**src/rtl/row_light_ctrl.sv**
```systemverilog
// row_light_ctrl: row-of-lights catch game; lights shift toward cell 0 every TICK_DIV cycles, key catches greens.
// Optional build macro ROW_LIGHT_PAUSE_EN adds a pause input that freezes play while held in RUN.
module row_light_ctrl #(
   parameter int N_CELLS  = 8,
   parameter int TICK_DIV = 50_000_000,
   parameter int MAX_MISS = 5
) (
   input  logic                   clock,
   input  logic                   reset,
   input  logic                   start,
   input  logic                   key,
`ifdef ROW_LIGHT_PAUSE_EN
   input  logic                   pause,
`endif
   output logic [2*N_CELLS-1:0]   lights,
   output logic [7:0]             score,
   output logic [3:0]             misses,
   output logic                   game_over
);
   localparam int TW = $clog2(TICK_DIV);
   typedef enum logic [1:0] {IDLE, RUN, OVER} state_t;
   state_t state;
   logic [TW-1:0] tick_cnt;
   logic [7:0] lfsr;
   logic paused, active, tick, key_act, score_inc, miss_inc;
   logic [1:0] spawn;
   logic [2*N_CELLS-1:0] keyed, shifted;
   logic [3:0] miss_nxt;
`ifdef ROW_LIGHT_PAUSE_EN
   assign paused = pause;
`else
   assign paused = 1'b0;
`endif
   // key resolves against pre-shift cell 0, then the shift sees the cleared cell so a catch is never also a miss
   always_comb begin
      active    = state == RUN && !paused;
      tick      = active && tick_cnt == TW'(TICK_DIV - 1);
      key_act   = active && key && lights[1:0] != 2'b00;
      score_inc = key_act && lights[1:0] == 2'b10;
      keyed     = key_act ? {lights[2*N_CELLS-1:2], 2'b00} : lights;
      spawn     = lfsr[1:0] == 2'b11 ? 2'b10 : lfsr[1:0] == 2'b10 ? 2'b01 : 2'b00;
      shifted   = tick ? {spawn, keyed[2*N_CELLS-1:2]} : keyed;
      miss_inc  = (key_act && lights[1:0] == 2'b01) || (tick && keyed[1:0] == 2'b10);
      miss_nxt  = miss_inc && misses != 4'(MAX_MISS) ? misses + 4'd1 : misses;
   end
   // game FSM with registered outputs; LFSR free-runs in every state
   always_ff @(posedge clock or negedge reset) begin
      if (!reset) begin
         state     <= IDLE;
         lights    <= '0;
         score     <= '0;
         misses    <= '0;
         game_over <= 1'b0;
         tick_cnt  <= '0;
         lfsr      <= 8'hA5;
      end else begin
         lfsr <= {lfsr[6:0], lfsr[7] ^ lfsr[5] ^ lfsr[4] ^ lfsr[3]};
         if (state != RUN) begin
            if (start) begin
               state     <= RUN;
               lights    <= '0;
               score     <= '0;
               misses    <= '0;
               game_over <= 1'b0;
               tick_cnt  <= '0;
            end
         end else if (active) begin
            tick_cnt <= tick ? '0 : tick_cnt + 1'b1;
            score    <= score_inc && score != 8'hFF ? score + 8'd1 : score;
            misses   <= miss_nxt;
            if (miss_nxt == 4'(MAX_MISS)) begin
               state     <= OVER;
               lights    <= '0;
               game_over <= 1'b1;
            end else begin
               lights <= shifted;
            end
         end
      end
   end
endmodule
```
**config.mk**
```make
export PLATFORM = asap7
export DESIGN_NAME = row_light_ctrl
export DESIGN_NICKNAME = d
export VERILOG_FILES = /design/src/rtl/row_light_ctrl.sv
export SDC_FILE = /design/constraint.sdc
export NUM_CORES = 1
export LEC_CHECK = 0
export BUFFER_PORTS_ARGS = -buffer_cell BUFx2_ASAP7_75t_R
export CAP_MARGIN = 30
export CELL_PAD_IN_SITES_DETAIL_PLACEMENT = 2
export CELL_PAD_IN_SITES_GLOBAL_PLACEMENT = 2
export CORE_MARGIN = 1.5
export CORE_UTILIZATION = 42
export CORNER = TC
export DETAILED_ROUTE_END_ITERATION = 16
export HOLD_SLACK_MARGIN = 5.0
export PLACE_DENSITY = 0.82
export SYNTH_ARGS = -nofsm -noshare
export SYNTH_HDL_FRONTEND = slang
export SYNTH_SLANG_ARGS = --single-unit
export TNS_END_PERCENT = 1
```
**constraint.sdc**
```tcl
# times in ps, capacitances in fF
create_clock -name clock -period 851 [get_ports clock]
set_input_delay 0 -clock clock [delete_from_list [all_inputs] [get_ports clock]]
set_output_delay 0 -clock clock [all_outputs]
set_load 3 [all_outputs]
```
==> results of run 1 <==
[kinds of logic after synthesis]
logic type                Yosys count  synth area share
DFF                                64             0.508
other                               1          0.000915
and+or+nand+nor                   105             0.206
AOI/OAI and AO/OA                  90             0.200
xor gates and xnor gates            3            0.0101
buffers and inverters              71            0.0750
[registers in the layout, summed over array words and instances, names as in the netlist]
name / count
state: 1
misses: 4
score: 8
lights: 16
tick_cnt: 26
game_over: 1
lfsr: 8
[per-stage QoR]
stage                     cells  total power (uW)  hold WS [ps]  utilization
after global placement      497              91.5          32.9        0.485
after CTS                   519               163          9.13        0.506
after detailed placement    497              92.1          33.0        0.485
after floorplan             397              87.2         -26.7            -
final                       522               164          9.70        0.511
after global routing        522               169          11.9        0.511
[metal layers]
metal	routed length [um]	vias up	track usage
M7	0	-	0
M6	0	0	0
M5	24	0	0.0162
M4	63	30	0.0237
M3	546	143	0.146
M2	423	2014	0.159
M1	-	1305	-
[critical path, stage by stage (launching register included)]
cell,delay (ps)
DFFASRHQNx1,84
OR4x1,54
NOR2x1,17
AND4x1,76
AO221x1,54
NAND2x1,40
OA22x2,41
BUFx2,19
[timing repair]
action	CTS	global route
hold buffers	6	2
hold endpoints to repair	68	23
setup buffers	0	0
setup endpoints to repair	0	0
resized for setup	0	0
[final cells by class]
| class | count | area share |
|---|---|---|
| clock inverters | 3 | 0.00433 |
| clock buffers | 13 | 0.0293 |
| repair buffers | 42 | 0.0601 |
| flip-flops and latches | 64 | 0.424 |
| well taps | 78 | 0.0397 |
| multi-input cells | 198 | 0.348 |
| tie cells | 64 | 0.0489 |
| inverters | 60 | 0.0459 |
[final timing paths]
kind | end | cells past startpoint | start | slack [ps]
min | score[6] | 5 | key | 10
max in group asynchronous | lfsr[0] | 7 | reset | 731
max reg2reg | state[0] | 7 | tick_cnt[0] | 459
max | state[0] | 7 | tick_cnt[0] | 459
min in group asynchronous | score[2] | 6 | reset | 19
min reg2reg | lfsr[3] | 1 | lfsr[2] | 48
[power by group]
part,internal (uW),switching (uW)
Clock,38.2,34.0
Combinational,10.9,11.5
Sequential,62.6,6.38
Total,112,51.9
[synth_stat cells, types with 5 or more instances]
cell,n
AOI21x1,12
OA21x2,11
NAND2x1,11
DFFASRHQNx1,64
OR2x2,9
INVx1,60
OR3x1,22
NOR2x1,11
OR4x1,12
AND3x1,17
AO32x1,18
AO21x1,30
AND2x2,9
BUFx2,8
AND4x1,5
OAI21x1,10
==> insert_results.sql, run 1 <==
INSERT INTO impl_metrics (metric_group, metric, value, unit) VALUES
('timing', 'finalClockSkew', '3.97', 'ps'),
('clocking', 'clkSinkCount', '64', ''),
('place', 'place.port_buffers', '32', ''),
('logic_synthesis', 'synth_warnings', '1', ''),
('cells_and_area', 'num-nets-final', '443', ''),
('clocking', 'cts_buffers', '9', ''),
('logic_synthesis', 'yosysTopAreaCell', 'DFFASRHQNx1', ''),
('floorplanning', 'initial_core_util', '0.427', ''),
('timing', 'final_period_minus_worst_setup_slack', '392', 'ps'),
('logic_synthesis', 'synth_async_reset_ratio', '1.00', ''),
('critical_path', 'cp-start-kind', 'register', ''),
('logic_synthesis', 'post_synth_main_area_contributors', 'DFFASRHQNx1, AO21x1, INVx1', ''),
('logic_synthesis', 'synth_seq_cells', '64', ''),
('critical_path', 'critPathKind', 'reg -> reg', ''),
('worst_hold_path', 'hold_path.class', 'in -> reg', ''),
('timing', 'finalSetupTns', '0', 'ps'),
('timing', 'worstMarginPinSlew', '116', 'ps'),
('critical_path', 'path_max_fanout', '16', ''),
('timing', 'final.period_utilization', '0.460', ''),
('timing', 'final-hold-violation-count', '0', ''),
('route', 'route.final.wire_length', '1.06', 'mm'),
('cells_and_area', 'antennaDiodeCount', '0', ''),
('power_and_ir_drop', 'power_leakage', '0.0423', 'uW'),
('global_routing', 'first_global_vias', '3415', ''),
('logic_synthesis', 'post_synthesis_area_per_instance', '0.143', 'um^2'),
('floorplanning', 'die_w', '13.7', 'um'),
('place', 'post-dp-hpwl', '744', 'um'),
('cells_and_area', 'finish.instance_area', '57.2', 'um^2'),
('global_routing', 'globalRoute.totalOverflow', '0', ''),
('cells_and_area', 'multi_input_comb_area', '19.9', 'um^2'),
('floorplanning', 'row_count', '39', ''),
('run_status', 'status', 'complete, no violations', ''),
('cells_and_area', 'layout-drive-gt1-share', '0.218', ''),
('route', 'via_count', '3492', ''),
('cells_and_area', 'most-common-layout-cells', 'DFFASRHQNx1, TIEHIx1, INVx1', ''),
('floorplanning', 'die-area', '187', 'um^2'),
('timing', 'finalWorstSetupSlack', '459', 'ps'),
('run', 'drv_cap', '0', ''),
('critical_path', 'critPathCaptureType', 'register', ''),
('cells_and_area', 'areaGrowthSynthToFinish', '19.7', '%'),
('critical_path', 'cp_data_arrival_time', '450', 'ps'),
('route', 'routed_antenna_nets', '0', ''),
('timing', 'max-slew-margin-rel', '0.638', ''),
('cells_and_area', 'ff_latch_area', '24.3', 'um^2'),
('clocking', 'htreeDepth', '3', ''),
('global_routing', 'groute.usage.overall', '0.0708', ''),
('place', 'post-place-ws', '481', 'ps'),
('timing', 'setup_repair_after_global_routing_missed_its_margin', 'no', ''),
('logic_synthesis', 'synth.yosys.seq_area_share', '0.508', ''),
('clocking', 'ctsLongestPathBuffers', '2', ''),
('clocking', 'cts_tree', 'done', ''),
('timing', 'max_freq', '2.55', 'GHz'),
('power_and_ir_drop', 'power_density_over_cell_area', '2860', 'nW/um^2'),
('floorplanning', 'fp.coreArea', '112', 'um^2'),
('timing', 'setup_violating_endpoint_count_in_the_final_report', '0', ''),
('global_routing', 'grt_max_degree', '65', ''),
('power_and_ir_drop', 'peak_supply_drop', '0.00149', 'V'),
('logic_synthesis', 'instance_count_of_the_mapped_netlist', '334', ''),
('timing', 'maxSlewViolCount', '0', ''),
('place', 'place.gp.congestion', '0.542', ''),
('clocking', 'cts.root.buffer_cell', 'BUFx4', ''),
('route', 'drtIter0Drc', '93', ''),
('route', 'drt_drc_violations_left', '0', ''),
('logic_synthesis', 'synth_area', '47.8', 'um^2'),
('clocking', 'worstSkewPairLatency', '62', 'ps'),
('critical_path', 'cp_data_required_time', '910', 'ps'),
('cells_and_area', 'filler_cells', '764', ''),
('logic_synthesis', 'synth_top_cell_area_share', '0.508', ''),
('logic_synthesis', 'ys_types', '32', ''),
('global_routing', 'grt_pass1_wl', '1.70', 'mm'),
('route', 'routed_wire_length_per_instance', '2.02', 'um'),
('floorplanning', 'fp.dieH', '13.7', 'um'),
('logic_synthesis', 'synth_ff_type', 'DFFASRHQNx1', ''),
('route', 'mean_number_of_vias_per_cell', '6.69', ''),
('clocking', 'worst_setup_hold_path_clk_slew', '23', 'ps'),
('place', 'placement.cell_area', '54.3', 'um^2'),
('floorplanning', 'io_pins', '33', ''),
('route', 'firstDrtPassIters', '4', '');
Note: power is estimated with default switching activity, not from simulation.
==> run 2: changes to the inputs <==
--- a/config.mk
+++ b/config.mk
@@ -10,11 +10,11 @@
 export CELL_PAD_IN_SITES_DETAIL_PLACEMENT = 2
 export CELL_PAD_IN_SITES_GLOBAL_PLACEMENT = 2
 export CORE_MARGIN = 1.5
-export CORE_UTILIZATION = 42
+export CORE_UTILIZATION = 37
 export CORNER = TC
 export DETAILED_ROUTE_END_ITERATION = 16
 export HOLD_SLACK_MARGIN = 5.0
-export PLACE_DENSITY = 0.82
+export PLACE_DENSITY = 0.77
 export SYNTH_ARGS = -nofsm -noshare
 export SYNTH_HDL_FRONTEND = slang
 export SYNTH_SLANG_ARGS = --single-unit
==> constraint.sdc (replaced) <==
# times in ps, capacitances in fF
create_clock -name clock -period 360 [get_ports clock]
set_input_delay 0 -clock clock [delete_from_list [all_inputs] [get_ports clock]]
set_output_delay 0 -clock clock [all_outputs]
set_load 3 [all_outputs]
==> run 2 against run 1 <==
Effect of this change: worst setup slack lost 450 ps; largest power group is now sequential cells; critical path type unchanged; first-iteration DRC count grew 49%; combinational power rose to 2.7 times the previous value.
==> insert_results.sql, run 2 (synthesized netlist as in run 1, its figures left out) <==
INSERT INTO impl_metrics (metric_group, metric, value, unit) VALUES
('run_status', 'status', 'complete, no violations', ''),
('clocking', 'cts_resized', '0', ''),
('cells_and_area', 'biggest_registers_after_layout', 'tick_cnt (26), lights (16)', ''),
('power_and_ir_drop', 'peak_supply_drop', '0.00209', 'V'),
('cells_and_area', 'most-common-layout-cells', 'DFFASRHQNx1, TIEHIx1, INVx1', ''),
('clocking', 'htreeDepth', '3', ''),
('floorplanning', 'row_count', '41', ''),
('critical_path', 'critical_path.most_common_cell', 'OR5x1', ''),
('critical_path', 'worst_path_largest_cell_delay', '86', 'ps'),
('floorplanning', 'die_w', '14.4', 'um'),
('place', 'place.port_buffers', '32', ''),
('timing', 'max_freq', '2.85', 'GHz'),
('critical_path', 'crit_start', 'tick_cnt[8]', ''),
('timing', 'final-hold-violation-count', '0', ''),
('place', 'post-dp-hpwl', '808', 'um'),
('cells_and_area', 'multi_input_comb_area', '19.9', 'um^2'),
('global_routing', 'first_global_vias', '3532', ''),
('clocking', 'cts.root.buffer_cell', 'BUFx4', ''),
('cells_and_area', 'layout-drive-gt1-share', '0.241', ''),
('timing', 'max-slew-margin-rel', '0.539', ''),
('route', 'routed_wire_length_per_instance', '2.09', 'um'),
('floorplanning', 'fp.dieH', '14.4', 'um'),
('critical_path', 'ff2ff_path_depth', '6', ''),
('timing', 'final.period_utilization', '0.974', ''),
('critical_path', 'timing.critical_path.cells', 'OR5x1 > OR3x1 > OR4x1 > OR5x1 > AOI21x1 > OAI22x1', ''),
('route', 'route.final.wire_length', '1.13', 'mm'),
('global_routing', 'grt_pass1_wl', '1.80', 'mm'),
('clocking', 'worstSkewPairLatency', '64', 'ps'),
('route', 'via_count', '3606', ''),
('critical_path', 'critPathKind', 'reg -> reg', ''),
('critical_path', 'cp_slowest_cell', 'DFFASRHQNx1', ''),
('timing', 'final_period_minus_worst_setup_slack', '350', 'ps'),
('critical_path', 'cp-start-kind', 'register', ''),
('timing', 'maxSlewViolCount', '0', ''),
('floorplanning', 'io_pins', '33', ''),
('clocking', 'cts-hold-fix-buffers', '8', ''),
('clocking', 'clkSinkCount', '64', ''),
('timing', 'setup_violating_endpoint_count_in_the_final_report', '0', ''),
('clocking', 'cts_tree', 'done', ''),
('floorplanning', 'initial_core_util', '0.381', ''),
('critical_path', 'cp_data_arrival_time', '408', 'ps'),
('critical_path', 'regToRegStartpoint', 'tick_cnt[8]', ''),
('route', 'mean_number_of_vias_per_cell', '6.69', ''),
('power_and_ir_drop', 'power_leakage', '0.0436', 'uW'),
('run', 'drv_cap', '0', ''),
('worst_hold_path', 'hold_path.class', 'in -> async', ''),
('timing', 'finalSetupTns', '0', 'ps'),
('power_and_ir_drop', 'p_total', '368', 'uW'),
('cells_and_area', 'ff_latch_area', '24.3', 'um^2'),
('timing', 'setup_repair_after_global_routing_missed_its_margin', 'no', ''),
('cells_and_area', 'filler_cells', '854', ''),
('critical_path', 'timing.critical_path.buf_inv', '0', ''),
('place', 'place.gp.congestion', '0.530', ''),
('route', 'drtIter0Drc', '139', ''),
('critical_path', 'critPathCaptureType', 'register', ''),
('route', 'routed_antenna_nets', '0', ''),
('clocking', 'cts_buffers', '9', ''),
('route', 'firstDrtPassIters', '3', ''),
('cells_and_area', 'num-nets-final', '456', ''),
('floorplanning', 'die-area', '206', 'um^2'),
('global_routing', 'groute.usage.overall', '0.0673', ''),
('clocking', 'cts_setup_buffers', '0', ''),
('critical_path', 'cp_data_required_time', '417', 'ps'),
('timing', 'holdWs', '8.77', 'ps'),
('cells_and_area', 'areaGrowthSynthToFinish', '21.4', '%'),
('cells_and_area', 'antennaDiodeCount', '0', ''),
('route', 'drt_drc_violations_left', '0', ''),
('timing', 'worstMarginPinSlew', '147', 'ps'),
('floorplanning', 'fp.coreArea', '126', 'um^2'),
('critical_path', 'cell_family_with_the_largest_share_of_critical_path_delay', 'simple AND/OR/NAND/NOR gates', ''),
('cells_and_area', 'post-route-util', '0.462', ''),
('power_and_ir_drop', 'power_density_over_cell_area', '6350', 'nW/um^2'),
('cells_and_area', 'largest_reg_flops', '26', ''),
('clocking', 'worst_setup_hold_path_clk_slew', '25', 'ps'),
('timing', 'finalClockSkew', '4.34', 'ps'),
('critical_path', 'path_max_fanout', '10', ''),
('critical_path', 'timing.critical_path.depth', '6', ''),
('global_routing', 'globalRoute.totalOverflow', '0', ''),
('global_routing', 'grt_max_degree', '47', ''),
('cells_and_area', 'registers.top_by_ff_count', 'tick_cnt', ''),
('clocking', 'ctsLongestPathBuffers', '2', '');
==> run 2: changes by cell type in the layout (fill, tap and decap cells not counted), sizes merged <==
| cell | delta |
|---|---|
| BUF | +9 |
| CKINVDC | +1 |
| INV | +3 |
==> run 2: per-layer routing <==
layer	wire, um	part of all wire	vias up	global-route usage
M1	-	-	1331	-
M2	455	0.40	2128	0.145
M3	594	0.53	113	0.144
M4	50	0.044	34	0.0188
M5	26	0.023	0	0.0175
M6	0	0	0	0
M7	0	0	-	0
==> run 2: layout make-up <==
class,instances,share of cell area
flip-flops and latches,64,0.418
multi-input cells,198,0.343
repair buffers,55,0.0729
tie cells,64,0.0483
inverters,60,0.0452
well taps,82,0.0412
clock buffers,9,0.0158
clock inverters,7,0.0151
==> run 2: per-stage QoR <==
stage,instances,instance area (um^2),worst slack (ps)
floorplan,397,50.5,26.0
global placement,515,55.6,20.9
detailed placement,515,55.6,16.9
CTS,539,58.0,13.1
global route,539,58.0,2.85
finish,539,58.0,9.52
==> run 2: final timing paths <==
check / end / slack [ps]
max: tick_cnt[25] / 10
min: lfsr[6] / 9
max reg2reg: tick_cnt[25] / 10
min reg2reg: lfsr[7] / 48
max in group asynchronous: tick_cnt[1] / 299
min in group clock: score[6] / 16
==> run 2: worst min-delay path: cells and delay by family <==
family                 cells  cell delay (ps)
buffers and inverters      5              108
==> run 2: where the power goes <==
group / internal, uW / switching (uW) / leakage (uW) / total (uW)
registers: 148 / 11.7 / 0.00961 / 160
clock network: 56.0 / 92.5 / 0.00188 / 149
logic: 28.3 / 31.9 / 0.0321 / 60.2
==> run 3: changes to the inputs <==
--- a/config.mk
+++ b/config.mk
@@ -15,6 +15,7 @@
 export DETAILED_ROUTE_END_ITERATION = 16
 export HOLD_SLACK_MARGIN = 5.0
 export PLACE_DENSITY = 0.77
+export RECOVER_POWER = 25
 export SYNTH_ARGS = -nofsm -noshare
 export SYNTH_HDL_FRONTEND = slang
 export SYNTH_SLANG_ARGS = --single-unit
==> run 3 against run 2 <==
Effect of this change: critical path type unchanged; hold slack got worse by 0.26 ps; via count is the same; clock-buffer cell count unchanged; global-route usage did not move.
==> insert_results.sql, run 3 (synthesized netlist as in run 1, its figures left out) <==
INSERT INTO impl_metrics (metric_group, metric, value, unit) VALUES
('place', 'place.gp.congestion', '0.530', ''),
('route', 'via_count', '3606', ''),
('critical_path', 'regToRegEndpoint', 'tick_cnt[25]', ''),
('global_routing', 'groute.usage.overall', '0.0673', ''),
('critical_path', 'path_max_fanout', '10', ''),
('cells_and_area', 'areaGrowthSynthToFinish', '21.3', '%'),
('cells_and_area', 'antennaDiodeCount', '0', ''),
('critical_path', 'timing.critical_path.buf_inv', '0', ''),
('clocking', 'cts_tree', 'done', ''),
('critical_path', 'critPathKind', 'reg -> reg', ''),
('critical_path', 'timing.reg2reg.setup_slack', '10', 'ps'),
('place', 'place_inst', '515', ''),
('power_and_ir_drop', 'power.share.clock', '0.403', ''),
('route', 'firstDrtPassIters', '3', ''),
('cells_and_area', 'num-nets-final', '456', ''),
('power_and_ir_drop', 'p_sw_frac', '0.370', ''),
('timing', 'max-slew-margin-rel', '0.339', ''),
('place', 'post-dp-hpwl', '808', 'um'),
('route', 'routed_antenna_nets', '0', ''),
('route', 'drt_drc_violations_left', '0', ''),
('power_and_ir_drop', 'p_sw', '136', 'uW'),
('critical_path', 'cell_family_with_the_largest_share_of_critical_path_delay', 'simple AND/OR/NAND/NOR gates', ''),
('run', 'drv_cap', '0', ''),
('global_routing', 'grt_max_degree', '47', ''),
('cells_and_area', 'layout-drive-gt1-share', '0.241', ''),
('worst_hold_path', 'hold_path.class', 'in -> async', ''),
('floorplanning', 'die-area', '206', 'um^2'),
('floorplanning', 'initial_core_util', '0.381', ''),
('global_routing', 'first_global_vias', '3532', ''),
('timing', 'setup_violating_endpoint_count_in_the_final_report', '0', ''),
('timing', 'max_freq', '2.85', 'GHz'),
('clocking', 'worstSkewPairLatency', '64', 'ps'),
('clocking', 'cts.root.buffer_cell', 'BUFx4', ''),
('timing', 'final-hold-violation-count', '0', ''),
('critical_path', 'worst_path_largest_cell_delay', '86', 'ps'),
('critical_path', 'cp-start-kind', 'register', ''),
('power_and_ir_drop', 'peak_supply_drop', '0.00209', 'V'),
('critical_path', 'critPathCaptureType', 'register', ''),
('clocking', 'cts_buffers', '9', ''),
('cells_and_area', 'post_route_insts_no_fill', '539', ''),
('floorplanning', 'row_count', '41', ''),
('timing', 'setup_repair_after_global_routing_missed_its_margin', 'no', ''),
('power_and_ir_drop', 'sequentialPowerShare', '0.433', ''),
('place', 'place.port_buffers', '32', ''),
('floorplanning', 'fp.dieH', '14.4', 'um'),
('critical_path', 'cp_slowest_cell', 'DFFASRHQNx1', ''),
('floorplanning', 'fp.coreArea', '126', 'um^2'),
('timing', 'finalSetupTns', '0', 'ps'),
('timing', 'finalClockSkew', '4.34', 'ps'),
('critical_path', 'cp_data_required_time', '417', 'ps'),
('critical_path', 'crit_start', 'tick_cnt[8]', ''),
('floorplanning', 'io_pins', '33', ''),
('cells_and_area', 'largest_reg_flops', '26', ''),
('timing', 'final.period_utilization', '0.974', ''),
('cells_and_area', 'biggest_registers_after_layout', 'tick_cnt (26), lights (16)', ''),
('floorplanning', 'die_w', '14.4', 'um'),
('timing', 'maxSlewViolCount', '0', ''),
('global_routing', 'globalRoute.totalOverflow', '0', ''),
('clocking', 'cts_resized', '0', ''),
('route', 'route.final.wire_length', '1.13', 'mm'),
('run_status', 'status', 'complete, no violations', ''),
('critical_path', 'ff2ff_path_depth', '6', ''),
('power_and_ir_drop', 'power_density_over_cell_area', '6350', 'nW/um^2'),
('power_and_ir_drop', 'power_leakage', '0.0436', 'uW'),
('clocking', 'ctsLongestPathBuffers', '2', ''),
('route', 'routed_wire_length_per_instance', '2.09', 'um'),
('critical_path', 'regToRegStartpoint', 'tick_cnt[8]', ''),
('timing', 'final_period_minus_worst_setup_slack', '350', 'ps'),
('critical_path', 'critical_path.endpoint', 'tick_cnt[25]', ''),
('cells_and_area', 'most-common-layout-cells', 'DFFASRHQNx1, TIEHIx1, INVx1', ''),
('clocking', 'worst_setup_hold_path_clk_slew', '25', 'ps'),
('timing', 'worstMarginPinSlew', '211', 'ps'),
('route', 'mean_number_of_vias_per_cell', '6.69', ''),
('critical_path', 'timing.critical_path.depth', '6', ''),
('critical_path', 'cp_data_arrival_time', '408', 'ps'),
('power_and_ir_drop', 'p_int', '232', 'uW'),
('power_and_ir_drop', 'power_frac_comb', '0.163', ''),
('global_routing', 'grt_pass1_wl', '1.80', 'mm'),
('route', 'drtIter0Drc', '139', ''),
('clocking', 'htreeDepth', '3', ''),
('critical_path', 'critical_path.most_common_cell', 'OR5x1', ''),
('clocking', 'clkSinkCount', '64', ''),
('cells_and_area', 'registers.top_by_ff_count', 'tick_cnt', ''),
('critical_path', 'timing.critical_path.cells', 'OR5x1 > OR3x1 > OR4x1 > OR5x1 > AOI21x1 > OAI22x1', '');
run 3: cell count changes in the layout (fill, tap and decap cells not counted):
cell,delta
BUFx3,-1
BUFx2,+1
run 3: worst min-delay path, cell delays in order:
cell and delay, ps:
BUFx2 13, BUFx2 16, BUFx2 16, BUFx2 19
BUFx2 45
run 3: worst min-delay path by stage:
| stage | endpoint | slack [ps] | cells past startpoint |
|---|---|---|---|
| 2_1_floorplan | lfsr[0] | -27 | 0 |
| 4_1_cts | lfsr[6] | 11 | 5 |
| 6_report | lfsr[6] | 9 | 5 |
| 3_5_place_dp | lfsr[6] | 14 | 1 |
| 5_1_grt | lfsr[6] | 11 | 5 |
| 3_3_place_gp | lfsr[6] | 14 | 1 |
run 3: what timing repair did:
item	CTS	global route
hold endpoints to repair	26	0
hold buffers	8	0
setup buffers	0	0
run 3: stage by stage:
stage	area, um^2	util	setup WS [ps]	hold WS (ps)	power, uW
finish	58.0	0.462	9.52	8.51	368
global route	58.0	0.462	2.85	10.7	382
CTS	58.0	0.462	13.1	11.1	370
detailed placement	55.6	0.443	16.9	14.5	223
global placement	55.6	0.443	20.9	14.1	221
floorplan	50.5	-	26.0	-26.7	206
run 3: cell type report:
class                   count  area [um^2]
fillers                   852         67.5
flip-flops and latches     64         24.3
multi-input cells         198         19.9
repair buffers             55         4.21
tie cells                  64         2.80
inverters                  60         2.62
well taps                  82         2.39
clock buffers               9        0.919
clock inverters             7        0.875
run 3: per-layer routing:
layer / routed length [um] / up-vias / track usage
M1: - / 1331 / -
M2: 455 / 2128 / 0.145
M3: 594 / 113 / 0.144
M4: 50 / 34 / 0.0188
M5: 26 / 0 / 0.0175
M6: 0 / 0 / 0
M7: 0 / - / 0
run 3: power by group through the flow:
stage                     registers, uW  clock network [uW]  logic, uW
after floorplan                     165                   0       41.0
after global routing                160                 157       64.2
after global placement              164                   0       57.4
final                               160                 149       60.2
after detailed placement            164                   0       58.9
after CTS                           160                 150       60.5
